This run uses the ASAP7 PDK with modified .lib files. The gates' delay, capacitance and power values were changed, so the results differ from those of the original ASAP7. The other PDK files (.lef, .gds, wire RC) are unchanged.

`src/rtl/pulse_event_arbiter_pkg.sv`:
```
`default_nettype none
// ============================================================================
// Module   : pulse_event_arbiter_pkg
// Purpose  : Shared definitions for the pulse event arbiter: FSM state
//            encoding and a ceil(log2) helper used to size the event index.
// Revision : 1.0 - initial release
// ============================================================================
package pulse_event_arbiter_pkg;

  localparam logic [1:0] c_ST_IDLE  = 2'd0;
  localparam logic [1:0] c_ST_ISSUE = 2'd1;
  localparam logic [1:0] c_ST_GAP   = 2'd2;

  typedef enum logic [1:0] {
    IDLE  = c_ST_IDLE,
    ISSUE = c_ST_ISSUE,
    GAP   = c_ST_GAP
  } arb_state_e;

  // Smallest w such that 2**w >= value (value >= 1).
  function automatic int clog2(input int value);
    int v;
    int r;
    r = 0;
    v = value - 1;
    while (v > 0) begin
      r = r + 1;
      v = v >> 1;
    end
    return r;
  endfunction

endpackage
`default_nettype wire

```
`src/rtl/pulse_event_arbiter_if.sv`:
```
`default_nettype none
// ============================================================================
// Module   : pulse_event_arbiter_if
// Purpose  : Valid/ready event port between the arbiter and its consumer.
// Signals  : out_valid - event offered
//            out_id    - index of the offered event, stable while valid
//            out_ready - consumer accepts on out_valid & out_ready
// Modports : master (arbiter side), slave (consumer side)
// Revision : 1.0 - initial release
// ============================================================================
interface pulse_event_arbiter_if #(
  parameter int ID_W = 2
);

  logic            out_valid;
  logic [ID_W-1:0] out_id;
  logic            out_ready;

  modport master (
    output out_valid,
    output out_id,
    input  out_ready
  );

  modport slave (
    input  out_valid,
    input  out_id,
    output out_ready
  );

endinterface
`default_nettype wire

```
`src/rtl/pulse_rise_detect.sv`:
```
`default_nettype none
// ============================================================================
// Module   : pulse_rise_detect
// Purpose  : One requester line: rising-edge detector, pending event bit and
//            sticky overflow bit.
// Ports    : clk, rst       - clock, async active-high reset
//            i_level        - level request (synchronous to clk)
//            i_select       - arbiter takes this line's pending event now
//            i_ovf_clear    - clears the overflow bit
//            o_pending      - an event is queued on this line
//            o_overflow     - an event was dropped since the last clear
// Revision : 1.0 - initial release
// ============================================================================
module pulse_rise_detect (
  input  logic clk,
  input  logic rst,
  input  logic i_level,
  input  logic i_select,
  input  logic i_ovf_clear,
  output logic o_pending,
  output logic o_overflow
);

  logic r_prev;
  logic r_pending;
  logic r_overflow;
  logic w_rise;

  // r_prev resets to 0, so a line held high across reset release yields
  // exactly one event.
  assign w_rise = i_level & ~r_prev;

  always_ff @(posedge clk or posedge rst) begin
    if (rst) begin
      r_prev     <= 1'b0;
      r_pending  <= 1'b0;
      r_overflow <= 1'b0;
    end else begin
      r_prev <= i_level;

      // A new edge arriving in the same cycle the old one is taken is kept.
      if (w_rise) begin
        r_pending <= 1'b1;
      end else if (i_select) begin
        r_pending <= 1'b0;
      end

      // Set has priority over clear so a drop is never silently lost.
      if (w_rise && r_pending && !i_select) begin
        r_overflow <= 1'b1;
      end else if (i_ovf_clear) begin
        r_overflow <= 1'b0;
      end
    end
  end

  assign o_pending  = r_pending;
  assign o_overflow = r_overflow;

endmodule
`default_nettype wire

```
`src/rtl/pulse_event_arbiter.sv`:
```
`default_nettype none
// ============================================================================
// Module   : pulse_event_arbiter
// Purpose  : Converts N level request lines into one-shot events, queues one
//            pending bit per line and issues them round-robin over a
//            valid/ready port, with a programmable idle gap after each issue.
// Ports    : clk, rst   - clock, async active-high reset
//            req_level  - level requests, synchronous to clk
//            evt        - event port (out_valid / out_id / out_ready)
//            pending    - queued, not yet selected events
//            overflow   - sticky per-line dropped-event flags
//            ovf_clear  - per-bit clear of overflow
//            busy       - FSM is not idle
// Revision : 1.0 - initial release
// ============================================================================
module pulse_event_arbiter
  import pulse_event_arbiter_pkg::*;
#(
  parameter int N_REQ      = 4,
  parameter int ID_W       = 2,
  parameter int GAP_CYCLES = 2,
  parameter int GAP_W      = 4
) (
  input  logic                 clk,
  input  logic                 rst,
  input  logic [N_REQ-1:0]     req_level,
  pulse_event_arbiter_if.master evt,
  output logic [N_REQ-1:0]     pending,
  output logic [N_REQ-1:0]     overflow,
  input  logic [N_REQ-1:0]     ovf_clear,
  output logic                 busy
);

  // Value loaded into the gap counter on a handshake; counter then runs
  // down to 0 giving GAP_CYCLES cycles in GAP.
  localparam logic [GAP_W-1:0] c_GAP_LOAD =
    GAP_W'((GAP_CYCLES > 0) ? (GAP_CYCLES - 1) : 0);

  arb_state_e       r_state;
  arb_state_e       w_state_nx;
  logic             r_valid;
  logic             w_valid_nx;
  logic [ID_W-1:0]  r_id;
  logic [ID_W-1:0]  w_id_nx;
  logic [ID_W-1:0]  r_rr_ptr;
  logic [ID_W-1:0]  w_rr_nx;
  logic [GAP_W-1:0] r_gap;
  logic [GAP_W-1:0] w_gap_nx;

  logic             w_found;
  logic [ID_W-1:0]  w_sel;
  logic             w_sel_en;
  logic [N_REQ-1:0] w_sel_onehot;

  // --------------------------------------------------------------------------
  // Per-line edge detect and pending/overflow storage
  // --------------------------------------------------------------------------
  for (genvar gi = 0; gi < N_REQ; gi++) begin : g_line
    pulse_rise_detect u_det (
      .clk        (clk),
      .rst        (rst),
      .i_level    (req_level[gi]),
      .i_select   (w_sel_onehot[gi]),
      .i_ovf_clear(ovf_clear[gi]),
      .o_pending  (pending[gi]),
      .o_overflow (overflow[gi])
    );
  end

  // --------------------------------------------------------------------------
  // Round-robin search: first pending line at or above r_rr_ptr, otherwise
  // the first pending line from 0 (wrap-around).
  // --------------------------------------------------------------------------
  always_comb begin
    w_found = 1'b0;
    w_sel   = '0;
    for (int j = 0; j < N_REQ; j++) begin
      if (!w_found && pending[j] && (j >= int'(r_rr_ptr))) begin
        w_found = 1'b1;
        w_sel   = ID_W'(j);
      end
    end
    for (int j = 0; j < N_REQ; j++) begin
      if (!w_found && pending[j]) begin
        w_found = 1'b1;
        w_sel   = ID_W'(j);
      end
    end
  end

  always_comb begin
    w_sel_onehot = '0;
    for (int j = 0; j < N_REQ; j++) begin
      if (w_sel_en && (w_sel == ID_W'(j))) begin
        w_sel_onehot[j] = 1'b1;
      end
    end
  end

  // --------------------------------------------------------------------------
  // FSM next state and registered outputs
  // --------------------------------------------------------------------------
  always_comb begin
    w_state_nx = r_state;
    w_valid_nx = r_valid;
    w_id_nx    = r_id;
    w_rr_nx    = r_rr_ptr;
    w_gap_nx   = r_gap;
    w_sel_en   = 1'b0;

    case (r_state)
      IDLE: begin
        if (w_found) begin
          w_sel_en   = 1'b1;
          w_id_nx    = w_sel;
          w_valid_nx = 1'b1;
          w_rr_nx    = (w_sel == ID_W'(N_REQ - 1)) ? '0 : (w_sel + ID_W'(1));
          w_state_nx = ISSUE;
        end
      end

      ISSUE: begin
        // out_valid is always 1 here; hold id until the consumer accepts.
        if (evt.out_ready) begin
          w_valid_nx = 1'b0;
          if (GAP_CYCLES > 0) begin
            w_gap_nx   = c_GAP_LOAD;
            w_state_nx = GAP;
          end else begin
            w_state_nx = IDLE;
          end
        end
      end

      GAP: begin
        if (r_gap == '0) begin
          w_state_nx = IDLE;
        end else begin
          w_gap_nx = r_gap - GAP_W'(1);
        end
      end

      default: begin
        w_state_nx = IDLE;
        w_valid_nx = 1'b0;
      end
    endcase
  end

  always_ff @(posedge clk or posedge rst) begin
    if (rst) begin
      r_state  <= IDLE;
      r_valid  <= 1'b0;
      r_id     <= '0;
      r_rr_ptr <= '0;
      r_gap    <= '0;
    end else begin
      r_state  <= w_state_nx;
      r_valid  <= w_valid_nx;
      r_id     <= w_id_nx;
      r_rr_ptr <= w_rr_nx;
      r_gap    <= w_gap_nx;
    end
  end

  assign evt.out_valid = r_valid;
  assign evt.out_id    = r_id;
  assign busy          = (r_state != IDLE);

endmodule
`default_nettype wire

```
`src/flat_wrapper.sv`:
```
// flat-port wrapper written by rule: the top's interface ports become plain ports
module pulse_event_arbiter_flat import pulse_event_arbiter_pkg::*;
#(
  parameter int N_REQ      = 4,
  parameter int ID_W       = 2,
  parameter int GAP_CYCLES = 2,
  parameter int GAP_W      = 4
)
  (clk, rst, req_level, pending, overflow, ovf_clear, busy, evt_out_valid, evt_out_id, evt_out_ready);
  pulse_event_arbiter_if #(.ID_W(ID_W)) evt_i ();
  input  logic clk;
  input  logic rst;
  input  logic [N_REQ-1:0] req_level;
  output logic [N_REQ-1:0] pending;
  output logic [N_REQ-1:0] overflow;
  input  logic [N_REQ-1:0] ovf_clear;
  output logic busy;
  output wire logic [$bits(evt_i.out_valid)-1:0] evt_out_valid;
  output wire logic [$bits(evt_i.out_id)-1:0] evt_out_id;
  input wire logic [$bits(evt_i.out_ready)-1:0] evt_out_ready;
  assign evt_out_valid = evt_i.out_valid;
  assign evt_out_id = evt_i.out_id;
  assign evt_i.out_ready = evt_out_ready;
  pulse_event_arbiter #(.N_REQ(N_REQ), .ID_W(ID_W), .GAP_CYCLES(GAP_CYCLES), .GAP_W(GAP_W)) u_core (.clk(clk), .rst(rst), .req_level(req_level), .evt(evt_i), .pending(pending), .overflow(overflow), .ovf_clear(ovf_clear), .busy(busy));
endmodule
```
`config.mk`:
```
export PLATFORM = asap7
export DESIGN_NAME = pulse_event_arbiter_flat
export DESIGN_NICKNAME = d
export VERILOG_FILES = /design/src/rtl/pulse_event_arbiter_pkg.sv /design/src/rtl/pulse_event_arbiter_if.sv /design/src/rtl/pulse_rise_detect.sv /design/src/rtl/pulse_event_arbiter.sv /design/src/flat_wrapper.sv
export SDC_FILE = /design/constraint.sdc
export NUM_CORES = 1
export LEC_CHECK = 0
export BUFFER_PORTS_ARGS = -buffer_cell BUFx2_ASAP7_75t_R
export CORE_MARGIN = 1.5
export CORE_UTILIZATION = 48
export CORNER = WC
export DETAILED_ROUTE_END_ITERATION = 10
export GPL_ROUTABILITY_DRIVEN = 0
export PLACE_DENSITY = 0.71
export SETUP_SLACK_MARGIN = 2.0
export SLEW_MARGIN = 0
export SYNTH_ARGS = -nofsm -noshare
export SYNTH_HDL_FRONTEND = slang
export SYNTH_HIERARCHICAL = 1
export SYNTH_MINIMUM_KEEP_SIZE = 0
export SYNTH_SLANG_ARGS = --single-unit
export WC_NLDM_LIB_FILES = /design/modified/asap7sc7p5t_AO_RVT_SS_nldm_211120.lib /design/modified/asap7sc7p5t_INVBUF_RVT_SS_nldm_220122.lib /design/modified/asap7sc7p5t_OA_RVT_SS_nldm_211120.lib /design/modified/asap7sc7p5t_SIMPLE_RVT_SS_nldm_211120.lib /design/modified/asap7sc7p5t_SEQ_RVT_SS_nldm_220123.lib
```
`constraint.sdc`:
```
# times in ps, capacitances in fF
create_clock -name clk -period 510 [get_ports clk]
set_clock_uncertainty 10 [all_clocks]
set_input_delay 25.5 -clock clk [delete_from_list [all_inputs] [get_ports clk]]
set_output_delay 25.5 -clock clk [all_outputs]
set_load 5 [all_outputs]
```
`asap7_excerpts/config.mk`:
```
# Some lines of asap7/config.mk
# The design's config.mk overrides what is set with ?=.
export DONT_USE_CELLS          = *x1p*_ASAP7* *xp*_ASAP7*
export DONT_USE_CELLS          += SDF* ICG*
export IO_PLACER_H             ?= M4
export IO_PLACER_V             ?= M5
export PLACE_DENSITY ?= 0.60
export MIN_ROUTING_LAYER       ?= M2
export MIN_CLK_ROUTING_LAYER   ?= M4
export MAX_ROUTING_LAYER       ?= M7
```
`asap7_excerpts/tech.lef`:
```
# Some lines of asap7/lef/asap7_tech_1x_201209.lef
LAYER M2
  TYPE ROUTING ;
  DIRECTION HORIZONTAL ;
  WIDTH 0.018 ;
  PITCH 0.045 0.036 ;
END M2
LAYER M3
  TYPE ROUTING ;
  DIRECTION VERTICAL ;
  PITCH 0.036 ;
  WIDTH 0.018 ;
END M3
LAYER M4
  TYPE ROUTING ;
  DIRECTION HORIZONTAL ;
  PITCH 0.048 ;
  WIDTH 0.024 ;
END M4
LAYER M5
  TYPE ROUTING ;
  DIRECTION VERTICAL ;
  PITCH 0.048 ;
  WIDTH 0.024 ;
END M5
LAYER M6
  TYPE ROUTING ;
  DIRECTION HORIZONTAL ;
  PITCH 0.064 ;
  WIDTH 0.032 ;
END M6
LAYER M7
  TYPE ROUTING ;
  DIRECTION VERTICAL ;
  PITCH 0.064 ;
  WIDTH 0.032 ;
  TYPE ROUTING ;
  DIRECTION VERTICAL ;
END M7
# Some lines of asap7/lef/asap7sc7p5t_28_R_1x_220121a.lef
SITE asap7sc7p5t
  CLASS CORE ;
  SIZE 0.054 BY 0.270 ;
END asap7sc7p5t
```
`asap7_excerpts/setRC.tcl`:
```
# Some lines of asap7/setRC.tcl
# Resistance in kohm and capacitance in fF, per um of wire. Final timing uses extracted values instead.
set_layer_rc -layer M2 -resistance 4.62311E-02 -capacitance 1.84542E-01
set_layer_rc -layer M3 -resistance 3.63251E-02 -capacitance 1.53955E-01
set_layer_rc -layer M4 -resistance 2.03083E-02 -capacitance 1.89434E-01
set_layer_rc -layer M5 -resistance 1.93005E-02 -capacitance 1.71593E-01
set_layer_rc -layer M6 -resistance 1.18619E-02 -capacitance 1.76146E-01
set_layer_rc -layer M7 -resistance 1.25311E-02 -capacitance 1.47030E-01
set_wire_rc -signal -resistance 3.23151E-02 -capacitance 1.73323E-01
set_wire_rc -clock -resistance 5.13971E-02 -capacitance 1.44549E-01
```
`asap7_excerpts/modified/cells.lib`:
```
/* modified .lib (not the original values) */
/* An excerpt, not the whole library; the values are the modified ones that the flow read. Cells:
   for some kinds of gate, the type with the most instances after synthesis of run 1. It also covers
   part of the worst setup path after layout of run 1. Delay tables are given for some arcs of that
   path, cut to the rows and columns near its slews and loads. Of an arc's conditions, only those
   that set its delay on the path are kept. The other tables are samples, cut to their first index
   points. Units and nominal conditions, the same in each file, are given once. Everything else is
   left out. */
/* /design/modified/asap7sc7p5t_AO_RVT_SS_nldm_211120.lib (modified) */
library (asap7sc7p5t_AO_RVT_SS_nldm_211120) {
  delay_model : table_lookup;
  capacitive_load_unit (1,ff);
  leakage_power_unit : "1pW";
  time_unit : "1ps";
  voltage_unit : "1V";
  nom_voltage : 0.63;
  lu_table_template (delay_template_7x7_x1) {
    variable_1 : input_net_transition;
    variable_2 : total_output_net_capacitance;
  }
  power_lut_template (power_template_7x7_x1) {
    variable_1 : input_transition_time;
    variable_2 : total_output_net_capacitance;
  }
  cell (AO21x1_ASAP7_75t_R) {
    area : 0.08748;
    leakage_power () {
      value : 2552.91;
    }
    pin (Y) {
      direction : output;
      function : "(A1 * A2) + (B)";
      max_capacitance : 46.08;
      internal_power () {
        related_pin : "B";
        when : "(!A1 * !A2)";
        rise_power (power_template_7x7_x1) {
          index_1 ("5, 10, 20");
          index_2 ("0.72, 1.44");
          values ( \
            "0.118071, 0.121945", \
            "0.114651, 0.118674", \
            "0.108363, 0.111923" \
          );
        }
      }
    }
    pin (A1) {
      direction : input;
      capacitance : 0.499071;
    }
    pin (A2) {
      direction : input;
      capacitance : 0.512404;
    }
    pin (B) {
      direction : input;
      capacitance : 0.513267;
    }
  }
  cell (AO32x1_ASAP7_75t_R) {
    area : 0.11664;
    pin (Y) {
      direction : output;
      function : "(A1 * A2 * A3) + (B1 * B2)";
      max_capacitance : 46.08;
      timing () {
        related_pin : "A3";
        timing_sense : positive_unate;
        timing_type : combinational;
        when : "(A1 * A2 * B1 * !B2)";
        cell_fall (delay_template_7x7_x1) {
          index_1 ("10, 20, 40, 80");
          index_2 ("0.72, 1.44, 2.88");
          values ( \
            "45.0272, 50.226, 58.7813", \
            "47.51, 52.6956, 61.3028", \
            "52.4339, 57.6257, 66.2186", \
            "61.5517, 66.8556, 75.4276" \
          );
        }
      }
    }
    pin (A1) {
      direction : input;
      capacitance : 0.452969;
    }
    pin (A2) {
      direction : input;
      capacitance : 0.371368;
    }
    pin (A3) {
      direction : input;
      capacitance : 0.418219;
    }
    pin (B1) {
      direction : input;
      capacitance : 0.40293;
    }
    pin (B2) {
      direction : input;
      capacitance : 0.361901;
    }
  }
}
/* /design/modified/asap7sc7p5t_INVBUF_RVT_SS_nldm_220122.lib (modified) */
library (asap7sc7p5t_INVBUF_RVT_SS_nldm_211120) {
  lu_table_template (delay_template_7x7_x1) {
    variable_1 : input_net_transition;
    variable_2 : total_output_net_capacitance;
  }
  power_lut_template (power_template_7x7_x1) {
    variable_1 : input_transition_time;
    variable_2 : total_output_net_capacitance;
  }
  cell (BUFx2_ASAP7_75t_R) {
    area : 0.0729;
    leakage_power () {
      value : 2470.53;
    }
    pin (Y) {
      direction : output;
      function : "A";
      max_capacitance : 92.16;
      timing () {
        related_pin : "A";
        timing_sense : positive_unate;
        timing_type : combinational;
        cell_fall (delay_template_7x7_x1) {
          index_1 ("10, 20");
          index_2 ("1.44, 2.88");
          values ( \
            "29.0488, 33.6347", \
            "32.6288, 37.2309" \
          );
        }
      }
    }
    pin (A) {
      direction : input;
      capacitance : 0.471045;
    }
  }
  cell (INVx1_ASAP7_75t_R) {
    area : 0.04374;
    leakage_power () {
      value : 1159.74;
    }
    pin (Y) {
      direction : output;
      function : "!A";
      max_capacitance : 46.08;
      internal_power () {
        related_pin : "A";
        rise_power (power_template_7x7_x1) {
          index_1 ("5, 10, 20");
          index_2 ("0.72, 1.44");
          values ( \
            "0.11026, 0.111962", \
            "0.107108, 0.109534", \
            "0.103497, 0.105174" \
          );
        }
      }
    }
    pin (A) {
      direction : input;
      capacitance : 0.549828;
    }
  }
  cell (INVx2_ASAP7_75t_R) {
    area : 0.05832;
    pin (Y) {
      direction : output;
      function : "!A";
      max_capacitance : 92.16;
      timing () {
        related_pin : "A";
        timing_sense : negative_unate;
        timing_type : combinational;
        cell_fall (delay_template_7x7_x1) {
          index_1 ("40, 80");
          index_2 ("1.44, 2.88");
          values ( \
            "17.7708, 23.7459", \
            "23.9893, 32.4801" \
          );
        }
      }
    }
    pin (A) {
      direction : input;
      capacitance : 1.05389;
    }
  }
}
/* /design/modified/asap7sc7p5t_OA_RVT_SS_nldm_211120.lib (modified) */
library (asap7sc7p5t_OA_RVT_SS_nldm_211120) {
  lu_table_template (delay_template_7x7_x1) {
    variable_1 : input_net_transition;
    variable_2 : total_output_net_capacitance;
  }
  cell (OA21x2_ASAP7_75t_R) {
    area : 0.10206;
    leakage_power () {
      value : 4641.96;
    }
    pin (Y) {
      direction : output;
      function : "(A1 * B) + (A2 * B)";
      max_capacitance : 92.16;
    }
    pin (A1) {
      direction : input;
      capacitance : 0.389884;
    }
    pin (A2) {
      direction : input;
      capacitance : 0.412622;
    }
    pin (B) {
      direction : input;
      capacitance : 0.404022;
    }
  }
  cell (OA22x2_ASAP7_75t_R) {
    area : 0.1458;
    pin (Y) {
      direction : output;
      function : "(A1 * B1) + (A1 * B2) + (A2 * B1) + (A2 * B2)";
      max_capacitance : 92.16;
      timing () {
        related_pin : "B1";
        timing_sense : positive_unate;
        timing_type : combinational;
        when : "(A1 * !A2 * !B2)";
        cell_fall (delay_template_7x7_x1) {
          index_1 ("20, 40, 80");
          index_2 ("1.44, 2.88, 5.76");
          values ( \
            "57.6607, 65.1453, 77.2037", \
            "64.2667, 71.7422, 83.8036", \
            "75.7037, 83.3859, 95.6387" \
          );
        }
      }
    }
    pin (A1) {
      direction : input;
      capacitance : 0.384187;
    }
    pin (A2) {
      direction : input;
      capacitance : 0.413181;
    }
    pin (B1) {
      direction : input;
      capacitance : 0.35017;
    }
    pin (B2) {
      direction : input;
      capacitance : 0.390138;
    }
  }
}
/* /design/modified/asap7sc7p5t_SIMPLE_RVT_SS_nldm_211120.lib (modified) */
library (asap7sc7p5t_SIMPLE_RVT_SS_nldm_211120) {
  lu_table_template (delay_template_7x7_x1) {
    variable_1 : input_net_transition;
    variable_2 : total_output_net_capacitance;
  }
  cell (AND2x2_ASAP7_75t_R) {
    area : 0.08748;
    leakage_power () {
      value : 2687.57;
    }
    pin (Y) {
      direction : output;
      function : "(A * B)";
      max_capacitance : 92.16;
      timing () {
        related_pin : "A";
        timing_sense : positive_unate;
        timing_type : combinational;
        cell_rise (delay_template_7x7_x1) {
          index_1 ("5, 10, 20");
          index_2 ("1.44, 2.88");
          values ( \
            "22.382, 26.8698", \
            "23.5098, 27.9955", \
            "25.5819, 30.0535" \
          );
        }
      }
    }
    pin (A) {
      direction : input;
      capacitance : 0.317722;
    }
    pin (B) {
      direction : input;
      capacitance : 0.348175;
    }
  }
  cell (NAND3x1_ASAP7_75t_R) {
    area : 0.16038;
    leakage_power () {
      value : 2295.46;
    }
    pin (Y) {
      direction : output;
      function : "(!A) + (!B) + (!C)";
      max_capacitance : 46.08;
      timing () {
        related_pin : "A";
        timing_sense : negative_unate;
        timing_type : combinational;
        cell_rise (delay_template_7x7_x1) {
          index_1 ("5, 10, 20");
          index_2 ("0.72, 1.44");
          values ( \
            "17.2632, 23.417", \
            "19.0379, 25.0867", \
            "23.2139, 29.137" \
          );
        }
      }
    }
    pin (A) {
      direction : input;
      capacitance : 1.27762;
    }
    pin (B) {
      direction : input;
      capacitance : 1.24138;
    }
    pin (C) {
      direction : input;
      capacitance : 1.18644;
    }
  }
  cell (NOR2x1_ASAP7_75t_R) {
    area : 0.08748;
    leakage_power () {
      value : 2596.86;
    }
    pin (Y) {
      direction : output;
      function : "(!A * !B)";
      max_capacitance : 46.08;
      timing () {
        related_pin : "B";
        timing_sense : negative_unate;
        timing_type : combinational;
        cell_fall (delay_template_7x7_x1) {
          index_1 ("20, 40");
          index_2 ("0.72, 1.44");
          values ( \
            "15.7685, 19.6666", \
            "21.0097, 26.3177" \
          );
        }
      }
    }
    pin (A) {
      direction : input;
      capacitance : 0.930803;
    }
    pin (B) {
      direction : input;
      capacitance : 0.946097;
    }
  }
  cell (OR3x1_ASAP7_75t_R) {
    area : 0.08748;
    leakage_power () {
      value : 2463.57;
    }
    pin (Y) {
      direction : output;
      function : "(A) + (B) + (C)";
      max_capacitance : 46.08;
      timing () {
        related_pin : "A";
        timing_sense : positive_unate;
        timing_type : combinational;
        cell_fall (delay_template_7x7_x1) {
          index_1 ("20, 40, 80");
          index_2 ("0.72, 1.44");
          values ( \
            "38.4718, 43.389", \
            "43.4057, 48.2924", \
            "51.7867, 57.0854" \
          );
        }
      }
    }
    pin (A) {
      direction : input;
      capacitance : 0.488769;
    }
    pin (B) {
      direction : input;
      capacitance : 0.454704;
    }
    pin (C) {
      direction : input;
      capacitance : 0.455167;
    }
  }
  cell (TIEHIx1_ASAP7_75t_R) {
    area : 0.04374;
    leakage_power () {
      value : 1.72664;
    }
    pin (H) {
      direction : output;
      function : "1";
    }
  }
}
/* /design/modified/asap7sc7p5t_SEQ_RVT_SS_nldm_220123.lib (modified) */
library (asap7sc7p5t_SEQ_RVT_SS_nldm_220123) {
  lu_table_template (delay_template_7x7) {
    variable_1 : input_net_transition;
    variable_2 : total_output_net_capacitance;
  }
  power_lut_template (passive_power_template_7x1) {
    variable_1 : input_transition_time;
  }
  cell (DFFASRHQNx1_ASAP7_75t_R) {
    area : 0.37908;
    leakage_power () {
      value : 7688.43;
    }
    pin (QN) {
      direction : output;
      function : "IQN";
      max_capacitance : 46.08;
      timing () {
        related_pin : "CLK";
        timing_sense : non_unate;
        timing_type : rising_edge;
        cell_fall (delay_template_7x7) {
          index_1 ("40, 80");
          index_2 ("1.44, 2.88");
          values ( \
            "90.8993, 103.549", \
            "100.736, 113.386" \
          );
        }
      }
    }
    pin (CLK) {
      direction : input;
      capacitance : 0.412283;
      internal_power () {
        when : "(!D * !RESETN * !SETN * !QN)";
        rise_power (passive_power_template_7x1) {
          index_1 ("5, 10, 20");
          values ( \
            "0.197409, 0.195947, 0.193632" \
          );
        }
      }
    }
    pin (D) {
      direction : input;
      capacitance : 0.50142;
    }
    pin (RESETN) {
      direction : input;
      capacitance : 0.668824;
    }
    pin (SETN) {
      direction : input;
      capacitance : 0.975089;
    }
    ff (IQN,IQNN) {
      clear : "!SETN";
      clocked_on : "CLK";
      next_state : "!D";
      preset : "!RESETN";
    }
  }
}
```
# results with the modified .lib
* Yosys cells after proc, flatten, opt, wreduce, memory -nomap -nowiden *
Cells that the tools add are included.

word-level totals
  output and inout bits = 12
  register bits = 23
  word-level logic and storage cells = 138
  input bits = 11

operators by class
  order comparisons = 3
  eq/ne operators = 9
  muxes and demuxes = 48
  reductions and logical operators = 50
  add/sub/neg operators = 2
  bitwise operators = 9

operators with widths
  operator               count
  $mux W1                33
  $logic_and A1 B1 Y1    22
  $mux W2                10
  $reduce_bool A2 Y1     10
  $logic_not A1 Y1       11
  $reduce_and A3 Y1      3
  $mux W4                2
  $pmux W4 S2            1
  $eq A2 B2 Y1 const B   3
  $pmux W2 S3            1
  $not A1 Y1             5
  $and A1 B1 Y1          4
  $eq A2 B1 Y1 const B   2
  $ge A1 B2 Y1 const A   2
  $logic_not A2 Y1       2
  $logic_not A4 Y1       1
  $ne A2 B1 Y1 const B   2
  $ne A2 B2 Y1 const B   2
  $sub A4 B1 Y4 const B  1
  $pmux W1 S3            1
  $add A2 B1 Y2 const B  1
  $ge A2 B2 Y1 const A   1
  $reduce_and A2 Y1      1

* Depth between registers and ports, before layout *
Gate-level depths: netlist of run 1.

  depth in word-level cells = 33
  mapped depth = 10

* Modules after synthesis *
Netlist of run 1, hierarchy kept.

modules (own cells, without submodules)
  module               cells an instance  area an instance (um^2)  sequential area each (um^2)  instances
  pulse_event_arbiter  79                 9.958                    4.170                        1
  pulse_rise_detect    12                 1.764                    1.137                        4

* Worst setup path before layout of run 1 *
No wires, ideal clock.

  kind = flip-flop to flip-flop
  start point = register u_core.g_line[1].u_det.r_pending
  end point = register u_core.g_line[0].u_det.r_overflow
  cell stages (with the launch flop) = 10
  library setup time = 9.7 ps
  slack = 28.2 ps
  period minus slack after synthesis = 481.8 ps
  data arrival time = 462.2 ps
  data required time = 490.3 ps
  cell sequence = DFFASRHQNx1 -> INVx1 -> INVx2 -> OA211x2 -> OA22x2 -> OR3x1 -> INVx1 -> NOR2x1 -> AO32x1 -> BUFx3

between the ends
  longest elaborated chain between the ends = 29

ends and longest elaborated chain
  item                                           line                        source
  from (decl)                                    pulse_rise_detect.sv:25     logic r_pending;
  from (signal assigned)                         pulse_rise_detect.sv:36     r_pending <= 1'b0;
  from (signal assigned)                         pulse_rise_detect.sv:43     r_pending <= 1'b1;
  from (signal assigned)                         pulse_rise_detect.sv:45     r_pending <= 1'b0;
  $logic_and A1 B1 Y1 (2 in a row)               pulse_event_arbiter.sv:78   if (!w_found && pending[j] && (j >= int'(r_rr_ptr))) begin
  $mux W1                                        pulse_event_arbiter.sv:78
  $logic_not A1 Y1                               pulse_event_arbiter.sv:78
  $logic_and A1 B1 Y1 (2 in a row)               pulse_event_arbiter.sv:78
  $mux W1                                        pulse_event_arbiter.sv:78
  $logic_not A1 Y1                               pulse_event_arbiter.sv:78
  $logic_and A1 B1 Y1                            pulse_event_arbiter.sv:78
  $mux W1                                        pulse_event_arbiter.sv:78
  [... 12 more ...]                              -
  $mux W1                                        pulse_event_arbiter.sv:113  if (w_found) begin
  $mux W1                                        pulse_event_arbiter.sv:111  case (r_state)
  $logic_and A1 B1 Y1 *                          pulse_event_arbiter.sv:94   if (w_sel_en && (w_sel == ID_W'(j))) begin
  $mux W1 *                                      pulse_event_arbiter.sv:94
  via u_core.w_sel_onehot[0]                     pulse_event_arbiter.sv:53   logic [N_REQ-1:0] w_sel_onehot;
  $logic_not A1 Y1 *                             pulse_rise_detect.sv:49     if (w_rise && r_pending && !i_select) begin
  $logic_and A1 B1 Y1 *                          pulse_rise_detect.sv:49
  $mux W1 or $reduce_bool A2 Y1 (tied branches)  -
  to (signal assigned)                           pulse_rise_detect.sv:37     r_overflow <= 1'b0;
  to (signal assigned)                           pulse_rise_detect.sv:50     r_overflow <= 1'b1;
  to (signal assigned)                           pulse_rise_detect.sv:52     r_overflow <= 1'b0;
  to (decl)                                      pulse_rise_detect.sv:26     logic r_overflow;

Mark *: on every way through the listed nets, which the timed path passes. The rest lies on a longest branch.
A chain may end at the register's enable or synchronous reset.

* Final worst setup path of run 1 *
Ends and elaborated chain as after synthesis.

* Use of the excerpt's cells after synthesis of run 1 *
instances and area
  cell type         count  area of all instances (um^2)
  INVx1             28     1.225
  DFFASRHQNx1       23     8.719
  AO21x1            11     0.962
  NOR2x1            7      0.612
  BUFx2             6      0.437
  TIEHIx1           5      0.219
  AO32x1            4      0.467
  AND2x2            4      0.350
  OR3x1             4      0.350
  OA21x2            3      0.306
  INVx2             2      0.117
  NAND3x1           1      0.160
  OA22x2            1      0.146
  other types (17)  28     2.945
  all cells         127    17.015

* Cell delays on the worst setup path of the routed design of run 1 *
With extracted wires. A load is pins plus wire; the timer also models wire resistance, so a delay can differ from the table's value at that load.

start of the path
  kind = flip-flop to flip-flop
  launch clock arrival = 67.0 ps

arcs
  cell type    arc        transitions   input wire delay (ps)  input transition (ps)  output load (fF)  cell delay (ps)  arrival at the output (ps)
  DFFASRHQNx1  CLK to QN  rise to fall  0.0                    51.8                   1.68              95.9             162.8
  INVx1        A to Y     fall to rise  0.1                    42.4                   3.31              41.9             204.9
  INVx2        A to Y     rise to fall  0.2                    58.7                   2.09              23.9             229.0
  OA211x2      B to Y     fall to fall  0.1                    25.6                   0.54              74.0             303.1
  OA22x2       B1 to Y    fall to fall  0.1                    26.3                   2.64              65.8             369.0
  OR3x1        A to Y     fall to fall  0.3                    33.3                   0.60              40.9             410.3
  INVx1        A to Y     fall to rise  0.0                    16.7                   1.02              16.7             427.0
  NOR2x1       B to Y     rise to fall  0.1                    20.8                   1.19              18.5             445.6
  AO32x1       A3 to Y    fall to fall  0.1                    25.3                   0.75              49.0             494.7
  BUFx2        A to Y     fall to fall  0.1                    18.2                   0.77              29.8             524.6

end of the path
  data arrival time = 524.7 ps
  data required time = 569.7 ps
  slack = 45.0 ps

# results with the modified .lib
==> impl_metrics.csv, run 1 <==
group,metric,value,unit
clock_tree,clock_tree_sinks,23,
global_routing,grt_first_pass_wirelength,519,um
route,dr_total_vias,1245,
placed_design,place_hpwl,227.6,um
logic_synthesis,ys_types,30,
pwr,vdd.ir_drop.worst,2.570,mV
clock_tree,numCtsBuffers,3,
timing,upper_clock_frequency_limit,2.150,GHz
pwr,power.share.switching,38.85,%
final_layout,finish.utilization,64.76,%
pwr,p_seq_share,32.9,%
floorplanning,initial_core_util,50.52,%
final_layout,final.fill_count,179,
timing,slew_violations,0,
global_routing,grt_util_all_layers,4.983,%
route,drt_pre_antenna_iters,2,
logic_synthesis,yosys-top-cells-area,"DFFASRHQNx1_ASAP7_75t_R 51%, INVx1_ASAP7_75t_R 7.2%, AO21x1_ASAP7_75t_R 5.7%",
final_layout,area_taken_by_flip_flops_and_latches,8.719,um2
setup_path,cpMostUsedCell,"INVx1_ASAP7_75t_R",
floorplanning,boundaryPins,23,
timing,timing.setup.tns,0,ps
setup_path,worst_setup_path_end_kind,"flop",
run_status,run_status,"finished clean",
timing,setup_viol_count_final,0,
logic_synthesis,synthesized_area,17.02,um2
final_layout,final_cell_mix,"49 x BUFx2_ASAP7_75t_R, 28 x INVx1_ASAP7_75t_R, 23 x DFFASRHQNx1_ASAP7_75t_R, 23 x TIEHIx1_ASAP7_75t_R, 11 x AO21x1_ASAP7_75t_R",
clock_tree,clkTransAtPathRegs,52,ps
setup_path,timing.critical_path.from_type,"flop",
route,vias_per_inst,5.509,
pwr,combPwrFrac,56.9,%
timing,slew-limit-headroom,54.12,%
timing,hold_viol_final,0,
clock_tree,cts_setup_buffers,0,
setup_path,cp.required,570,ps
route,dr_wl_m3,152,um
placed_design,buffer_ports.inserted,22,
pwr,p_per_area,9087,nW/um2
final_layout,final_net_count,196,
setup_path,ff2ff_path_depth,9,
logic_synthesis,synth.yosys.warnings,37,
logic_synthesis,synth_largest_area_cell,"DFFASRHQNx1_ASAP7_75t_R",
floorplanning,floorplan.die_area,80.16,um2
final_layout,areaGrowthSynthToFinish,28.19,%
pwr,power_report.internal_total,0.1209,mW
logic_synthesis,postSynthRegisterBits,23,
floorplanning,placementRows,21,
flow_run,drv_cap,0,
timing,post-route-period-util,91.18,%
setup_path,crit_path_cell_trace,"INVx1 > INVx2 > OA211x2 > OA22x2 > OR3x1 > INVx1 > NOR2x1 > AO32x1 > BUFx2",
pwr,p_leak,307.7,nW
logic_synthesis,synth.avg_cell_area,0.1340,um2
logic_synthesis,synth_sequential_area_ratio,51.24,%
pwr,power_consumption,0.1982,mW
final_layout,post_route_cells_drive_above_1_share,37.50,%
route,drt_iter0_markers,19,
setup_path,critPathSlowestCell,"DFFASRHQNx1_ASAP7_75t_R",
route,detail_route.wirelength,299,um
logic_synthesis,cells_after_synthesis,127,
clock_tree,cts.htree.levels,1,
setup_path,cpPeakStageDelay,96,ps
route,drc_errors,0,
timing,tightestPinTransition,146.8,ps
route,wl_m2,112,um
floorplanning,die_h,8.953,um
route,m4_wirelength,19,um
global_routing,grt_start_max_net_pins,13,
final_layout,multi_input_area,5.657,um2
logic_synthesis,synth.top_cell.area_share,51.24,%
pwr,switchingPower,0.07700,mW
final_layout,most_frequent_standard_cell_in_the_layout_excluding_fill_and_tap_cells,"BUFx2_ASAP7_75t_R",
global_routing,via_count_of_the_first_global_routing_pass,1195,
route,wl_per_cell,1.323,um
clock_tree,clk_path_buf_depth,2,
setup_path,cp_data_arrival_time,525,ps
hold_path,hold_path_class,"input pin to flop",
hold_path,hold-path-cell-count,3,
setup_path,criticalPathCategory,"flop to flop",
timing,fin_crit,465.0,ps
clock_tree,cts_tree,"done",
pwr,power.clock.fraction,10.2,%
global_routing,globalRoute.totalOverflow,0,
clock_tree,clk_latency,69,ps
route,ant_nets,0,
final_layout,antennaDiodeCount,0,
setup_path,path_max_fanout,5,
clock_tree,clock_tree_root_buffer_cell,"BUFx2_ASAP7_75t_R",
floorplanning,die-width,8.953,um
timing,rsz0062_at_grt,"no",
floorplanning,floorplan.core_area,33.68,um2
==> routing by layer <==
metal | vias to the layer above | share of wire [%] | GRT usage (%)
M7 | - | 0 | 0
M3 | 58 | 51 | 10.45
M1 | 489 | - | -
M6 | 0 | 0 | 0
M5 | 0 | 5.0 | 1.892
M4 | 17 | 6.4 | 1.771
M2 | 681 | 37 | 10.21
==> power by group through the flow <==
stage          Sequential [mW]  Clock (mW)  Combinational (mW)
6_report                0.0652      0.0202               0.113
2_1_floorplan           0.0610           0               0.104
3_3_place_gp            0.0660           0               0.108
3_5_place_dp            0.0664           0               0.109
4_1_cts                 0.0652      0.0206               0.113
5_1_grt                 0.0662      0.0219               0.118
==> cells in the mapped netlist <==
master / n
AO21x1_ASAP7_75t_R: 11
AND2x2_ASAP7_75t_R: 4
BUFx2_ASAP7_75t_R: 6
DFFASRHQNx1_ASAP7_75t_R: 23
AND3x1_ASAP7_75t_R: 3
OA22x2_ASAP7_75t_R: 1
AND4x1_ASAP7_75t_R: 1
AO221x1_ASAP7_75t_R: 1
NAND3x1_ASAP7_75t_R: 1
BUFx3_ASAP7_75t_R: 4
OR4x1_ASAP7_75t_R: 1
AOI22x1_ASAP7_75t_R: 1
OA211x2_ASAP7_75t_R: 2
OAI21x1_ASAP7_75t_R: 1
AO32x1_ASAP7_75t_R: 4
TIEHIx1_ASAP7_75t_R: 5
NAND2x1_ASAP7_75t_R: 1
INVx3_ASAP7_75t_R: 4
OR2x2_ASAP7_75t_R: 1
INVx2_ASAP7_75t_R: 2
OR3x1_ASAP7_75t_R: 4
AND5x1_ASAP7_75t_R: 1
NOR2x1_ASAP7_75t_R: 7
AOI21x1_ASAP7_75t_R: 2
AO21x2_ASAP7_75t_R: 1
AO22x1_ASAP7_75t_R: 1
OR5x1_ASAP7_75t_R: 1
AO221x2_ASAP7_75t_R: 2
OA21x2_ASAP7_75t_R: 3
INVx1_ASAP7_75t_R: 28
==> state kept, by name, indices dropped and copies added (netlist names) <==
signal	count
u_core/g_line.u_det/o_pending	4
u_core/evt.out_valid	1
u_core/r_state	2
u_core/evt.out_id	2
u_core/g_line.u_det/r_prev	4
u_core/g_line.u_det/o_overflow	4
u_core/r_rr_ptr	2
u_core/r_gap	4
==> cells by family after synthesis <==
logic type | synth area share [%]
compound gates | 19.45
other cells | 1.285
simple gates | 13.80
buf+inv | 14.22
flops | 51.24
==> timing repair <==
action	4_1_cts	5_1_grt
hold buffers	23	0
hold endpoints to repair	35	0
gates resized for setup	0	0
==> worst max-delay path, delay by kind of cell (launching register included) <==
family | cells | cell delay, ps
AOI/OAI and AO/OA | 3 | 189
DFF | 1 | 96
and+or+nand+nor | 2 | 59
buffers and inverters | 4 | 112
==> worst paths after layout <==
check	startpoint	end	slack (ps)
min in group asynchronous	rst	u_core/evt.out_id[1]	7
worst max register to register	u_core/g_line[1].u_det/o_pending	u_core/g_line[0].u_det/o_overflow	45
worst max-delay path	u_core/g_line[1].u_det/o_pending	u_core/g_line[0].u_det/o_overflow	45
worst min-delay path	evt_out_ready	u_core/r_state[1]	5
max in group asynchronous	rst	u_core/evt.out_id[0]	445
worst min register to register	u_core/r_gap[3]	u_core/r_gap[3]	77
==> through the flow <==
step                      instance area (um2)  setup slack [ps]  hold slack, ps  cells
final                                   21.81             44.97           4.577    226
after global routing                    21.81             26.85          0.5562    226
after CTS                               21.81             47.88           2.008    226
after global placement                  19.84             87.60           26.93    199
after floorplan                         17.80             28.16          -1.282    145
after detailed placement                19.84             80.52           27.35    199
==> cell type report <==
class | count | share of cell area (%)
flip-flops and latches | 23 | 39.97
multi-input cells | 55 | 25.94
repair buffers | 45 | 15.04
inverters | 34 | 7.487
well taps | 42 | 5.615
tie cells | 23 | 4.612
clock buffers | 4 | 1.337
Note: power is estimated with default switching activity, not from simulation.
==> inputs of run 2 (changes only) <==
--- a/config.mk
+++ b/config.mk
@@ -6,6 +6,7 @@
 export NUM_CORES = 1
 export LEC_CHECK = 0
 export BUFFER_PORTS_ARGS = -buffer_cell BUFx2_ASAP7_75t_R
+export CORE_ASPECT_RATIO = 1.2
 export CORE_MARGIN = 1.5
 export CORE_UTILIZATION = 48
 export CORNER = WC
# results with the modified .lib
==> impl_metrics.csv, run 2 (synthesis gave the netlist of run 1 again) <==
group,metric,value,unit
run_status,run_status,"finished clean",
clock_tree,numCtsBuffers,3,
placed_design,buffer_ports.inserted,22,
final_layout,most_frequent_standard_cell_in_the_layout_excluding_fill_and_tap_cells,"BUFx2_ASAP7_75t_R",
floorplanning,initial_core_util,50.74,%
placed_design,place_hpwl,244.2,um
route,drc_errors,0,
placed_design,pre_cts_ws,79.16,ps
setup_path,cp_data_arrival_time,482,ps
timing,layout_setup_ws,63.83,ps
setup_path,rr_startpoint,"u_core/g_line[1].u_det/o_pending",
final_layout,areaGrowthSynthToFinish,28.88,%
timing,timing.setup.tns,0,ps
final_layout,area_taken_by_flip_flops_and_latches,8.719,um2
setup_path,worst_setup_path_end_kind,"flop",
hold_path,hold_path_class,"input pin to flop",
setup_path,reg2reg_slack,64,ps
route,ant_nets,0,
global_routing,grt_start_max_net_pins,13,
floorplanning,floorplan.core_area,33.53,um2
timing,upper_clock_frequency_limit,2.241,GHz
floorplanning,boundaryPins,23,
clock_tree,clk_path_buf_depth,2,
final_layout,final.fill_count,187,
timing,slew_violations,0,
pwr,power_consumption,0.1990,mW
timing,rsz0062_at_grt,"no",
route,detail_route.wirelength,317,um
route,dr_total_vias,1245,
setup_path,regToRegEndpoint,"u_core/g_line[2].u_det/o_overflow",
clock_tree,cts.htree.levels,1,
timing,fin_crit,446.2,ps
setup_path,cp.required,546,ps
floorplanning,floorplan.die_area,80.32,um2
final_layout,antennaDiodeCount,0,
floorplanning,placementRows,23,
clock_tree,clock_tree_root_buffer_cell,"BUFx2_ASAP7_75t_R",
route,drt_iter0_markers,21,
pwr,p_leak,307.6,nW
timing,setup_viol_count_final,0,
setup_path,criticalPathCategory,"flop to flop",
clock_tree,cts_hold_buf,23,
global_routing,globalRoute.totalOverflow,0,
pwr,p_per_area,9074,nW/um2
route,wl_per_cell,1.378,um
final_layout,final_net_count,196,
final_layout,multi_input_area,5.657,um2
setup_path,path_max_fanout,5,
setup_path,timing.critical_path.from_type,"flop",
final_layout,post_route_cells_drive_above_1_share,37.50,%
global_routing,grt_util_all_layers,5.209,%
floorplanning,die-width,8.435,um
timing,post-route-period-util,87.48,%
timing,hold_viol_final,0,
clock_tree,clkTransAtPathRegs,55,ps
floorplanning,die_h,9.522,um
timing,slew-limit-headroom,54.70,%
flow_run,drv_cap,0,
pwr,vdd.ir_drop.worst,6.080,mV
clock_tree,post_cts.resized_instances,0,
clock_tree,clock_tree_sinks,23,
setup_path,critical_path.endpoint,"u_core/g_line[2].u_det/o_overflow",
global_routing,grt_first_pass_wirelength,539,um
final_layout,final_cell_mix,"49 x BUFx2_ASAP7_75t_R, 28 x INVx1_ASAP7_75t_R, 23 x DFFASRHQNx1_ASAP7_75t_R, 23 x TIEHIx1_ASAP7_75t_R, 11 x AO21x1_ASAP7_75t_R",
timing,tightestPinTransition,145.0,ps
timing,worst_hold_slack,3.472,ps
setup_path,startpoint,"u_core/g_line[1].u_det/o_pending",
clock_tree,cts_setup_buffers,0,
route,vias_per_inst,5.413,
global_routing,via_count_of_the_first_global_routing_pass,1293,
route,drt_pre_antenna_iters,3,
setup_path,ff2ff_path_depth,8,
clock_tree,clk_latency,69,ps
clock_tree,cts_tree,"done",
run 2: routing by layer:
metal,GRT usage [%],vias to the layer above,wire length (um)
M1,-,489,-
M2,9.481,675,101
M3,11.13,66,165
M4,2.565,15,35
M5,2.190,0,14
M6,0,0,0
M7,0,-,0
run 2: power by group:
group	switching [mW]	internal, mW
registers	0.0127	0.0524
clock network	0.0115	0.00885
logic	0.0536	0.0597
run 2: cell type report:
cell class / count / area share (%)
clock buffer: 4 / 1.330
inverter: 34 / 7.447
multi-input combinational: 55 / 25.80
sequential: 23 / 39.76
tap: 46 / 6.117
tie: 23 / 4.588
timing repair buffer: 45 / 14.96
run 2: worst min-delay path by stage:
stage	cells past startpoint	to	startpoint
4_1_cts	3	u_core/r_state[1]	evt_out_ready
6_report	3	u_core/r_state[1]	evt_out_ready
2_1_floorplan	0	u_core/g_line[0].u_det/r_prev	req_level[0]
3_5_place_dp	1	u_core/g_line[2].u_det/r_prev	req_level[2]
5_1_grt	3	u_core/r_state[1]	evt_out_ready
3_3_place_gp	1	u_core/g_line[2].u_det/r_prev	req_level[2]
run 2: per-stage QoR:
step,std cells,util [%],instance area [um2]
2_1_floorplan,145,-,17.80
3_3_place_gp,203,59.52,19.96
3_5_place_dp,203,59.52,19.96
4_1_cts,230,65.39,21.93
5_1_grt,230,65.39,21.93
6_report,230,65.39,21.93
run 2: critical path: stages (launching register included):
cell,delay (ps)
DFFASRHQNx1_ASAP7_75t_R,97
INVx1_ASAP7_75t_R,42
INVx2_ASAP7_75t_R,25
OA211x2_ASAP7_75t_R,74
OA22x2_ASAP7_75t_R,66
AND3x1_ASAP7_75t_R,25
NOR2x1_ASAP7_75t_R,20
AO32x1_ASAP7_75t_R,37
BUFx2_ASAP7_75t_R,26
==> inputs of run 3 (changes only) <==
--- a/config.mk
+++ b/config.mk
@@ -10,6 +10,7 @@
 export CORE_MARGIN = 1.5
 export CORE_UTILIZATION = 48
 export CORNER = WC
+export CTS_BUF_LIST = BUFx8_ASAP7_75t_R
 export DETAILED_ROUTE_END_ITERATION = 10
 export GPL_ROUTABILITY_DRIVEN = 0
 export PLACE_DENSITY = 0.71
# results with the modified .lib
==> impl_metrics.csv, run 3 (synthesis gave the netlist of run 1 again) <==
group,metric,value,unit
run_status,run_status,"finished clean",
setup_path,critical_path.endpoint,"u_core/g_line[0].u_det/o_overflow",
pwr,combPwrFrac,52.7,%
pwr,p_leak,304.8,nW
floorplanning,boundaryPins,23,
placed_design,pre_cts_ws,79.16,ps
clock_tree,numCtsBuffers,3,
clock_tree,clk_path_buf_depth,2,
hold_path,hold_path_class,"input pin to flop",
route,dr_total_vias,1224,
pwr,power.share.switching,36.88,%
floorplanning,floorplan.die_area,80.32,um2
clock_tree,clock_tree_root_buffer_cell,"BUFx8_ASAP7_75t_R",
setup_path,startpoint,"u_core/g_line[1].u_det/o_pending",
global_routing,grt_first_pass_wirelength,519,um
clock_tree,clock_tree_sinks,23,
timing,layout_setup_ws,75.33,ps
final_layout,most_frequent_standard_cell_in_the_layout_excluding_fill_and_tap_cells,"BUFx2_ASAP7_75t_R",
flow_run,drv_cap,0,
floorplanning,placementRows,23,
pwr,power_report.internal_total,0.1335,mW
floorplanning,die-width,8.435,um
floorplanning,die_h,9.522,um
setup_path,regToRegEndpoint,"u_core/g_line[0].u_det/o_overflow",
final_layout,final_cell_mix,"36 x BUFx2_ASAP7_75t_R, 29 x INVx1_ASAP7_75t_R, 23 x DFFASRHQNx1_ASAP7_75t_R, 23 x TIEHIx1_ASAP7_75t_R, 11 x AO21x1_ASAP7_75t_R",
timing,tightestPinTransition,145.6,ps
clock_tree,clk_latency,63,ps
setup_path,cp_data_arrival_time,483,ps
setup_path,crit_path_cell_trace,"INVx1 > INVx2 > OA211x2 > OA22x2 > OR3x1 > INVx1 > NOR2x1 > AO32x1",
timing,slew-limit-headroom,54.51,%
timing,setup_viol_count_final,0,
route,drt_pre_antenna_iters,2,
setup_path,critPathSlowestCell,"DFFASRHQNx1_ASAP7_75t_R",
route,drc_errors,0,
clock_tree,cts_setup_buffers,0,
floorplanning,floorplan.core_area,33.53,um2
global_routing,globalRoute.totalOverflow,0,
final_layout,post_route_cells_drive_above_1_share,33.71,%
setup_path,reg2reg_slack,75,ps
pwr,switchingPower,0.07819,mW
timing,upper_clock_frequency_limit,2.301,GHz
clock_tree,cts_tree,"done",
setup_path,cpPeakStageDelay,88,ps
clock_tree,clkTransAtPathRegs,23,ps
timing,post-route-period-util,85.23,%
setup_path,timing.critical_path.from_type,"flop",
clock_tree,cts.htree.levels,1,
route,detail_route.wirelength,309,um
pwr,power_consumption,0.2120,mW
final_layout,antennaDiodeCount,0,
placed_design,placement.cell_area,19.96,um2
timing,slew_violations,0,
route,ant_nets,0,
timing,fin_crit,434.7,ps
floorplanning,initial_core_util,50.74,%
setup_path,path_max_fanout,5,
placed_design,place_hpwl,244.2,um
route,wl_per_cell,1.398,um
pwr,power.clock.fraction,16.3,%
timing,rsz0062_at_grt,"no",
setup_path,cpMostUsedCell,"INVx1_ASAP7_75t_R",
setup_path,criticalPathCategory,"flop to flop",
timing,timing.setup.tns,0,ps
setup_path,cp.required,559,ps
pwr,p_per_area,9839,nW/um2
pwr,vdd.ir_drop.worst,6.887,mV
route,vias_per_inst,5.538,
global_routing,grt_util_all_layers,5.055,%
setup_path,rr_startpoint,"u_core/g_line[1].u_det/o_pending",
hold_path,min-delay-start,"ovf_clear[2]",
route,drt_iter0_markers,43,
final_layout,finish.utilization,64.26,%
global_routing,grt_start_max_net_pins,13,
final_layout,finalInstanceArea,21.55,um2
pwr,p_seq_share,30.9,%
setup_path,ff2ff_path_depth,8,
global_routing,via_count_of_the_first_global_routing_pass,1243,
timing,hold_viol_final,0,
final_layout,areaGrowthSynthToFinish,26.65,%
placed_design,buffer_ports.inserted,22,
setup_path,worst_setup_path_end_kind,"flop",
final_layout,final_net_count,187,
## run 3: timing repair
action / 4_1_cts / 5_1_grt
setup endpoints to repair: 0 / 0
resized for setup: 0 / 0
hold buffers: 14 / 0
endpoints found under the hold margin: 24 / 0
## run 3: layer usage
metal,wire length [um],part of all wire [%],track usage [%],vias up
M7,0,0,0,-
M3,157,51,10.40,60
M4,34,11,2.775,16
M2,102,33,9.385,677
M1,-,-,-,471
M6,0,0,0,0
M5,14,4.5,2.190,0
## run 3: per-stage QoR
step           hold slack, ps  cells
2_1_floorplan          -1.282    145
3_3_place_gp            26.79    203
3_5_place_dp            27.74    203
4_1_cts                 7.584    221
5_1_grt                 8.356    221
6_report                9.732    221
## run 3: final cells by class
type / instances / area [um2]
clock buffers: 3 / 0.5249
clock inverters: 1 / 0.04374
fillers: 187 / 11.98
inverters: 34 / 1.633
multi-input cells: 55 / 5.657
flip-flops and latches: 23 / 8.719
well taps: 46 / 1.341
tie cells: 23 / 1.006
repair buffers: 36 / 2.624
## run 3: power by group through the flow
stage               Sequential [mW]  Combinational (mW)  Clock, mW
global placement             0.0660               0.108          0
detailed placement           0.0663               0.110          0
global route                 0.0666               0.117     0.0364
floorplan                    0.0610               0.104          0
CTS                          0.0656               0.112     0.0351
finish                       0.0656               0.112     0.0346
## run 3: critical path, delay by kind of cell, from the launching register on
kind,cells,cell delay (ps)
AO/OA/AOI/OAI,3,189
flip-flops,1,88
buffers and inverters,3,82
AND/OR/NAND/NOR,2,61
## run 3: worst min-delay path by stage
stage | slack, ps | end | cells past startpoint
after floorplan | -1 | u_core/g_line[0].u_det/r_prev | 0
after global placement | 27 | u_core/g_line[2].u_det/r_prev | 1
after detailed placement | 28 | u_core/g_line[2].u_det/r_prev | 1
after CTS | 8 | u_core/g_line[2].u_det/o_overflow | 4
after global routing | 8 | u_core/g_line[2].u_det/o_overflow | 4
final | 10 | u_core/g_line[2].u_det/o_overflow | 4
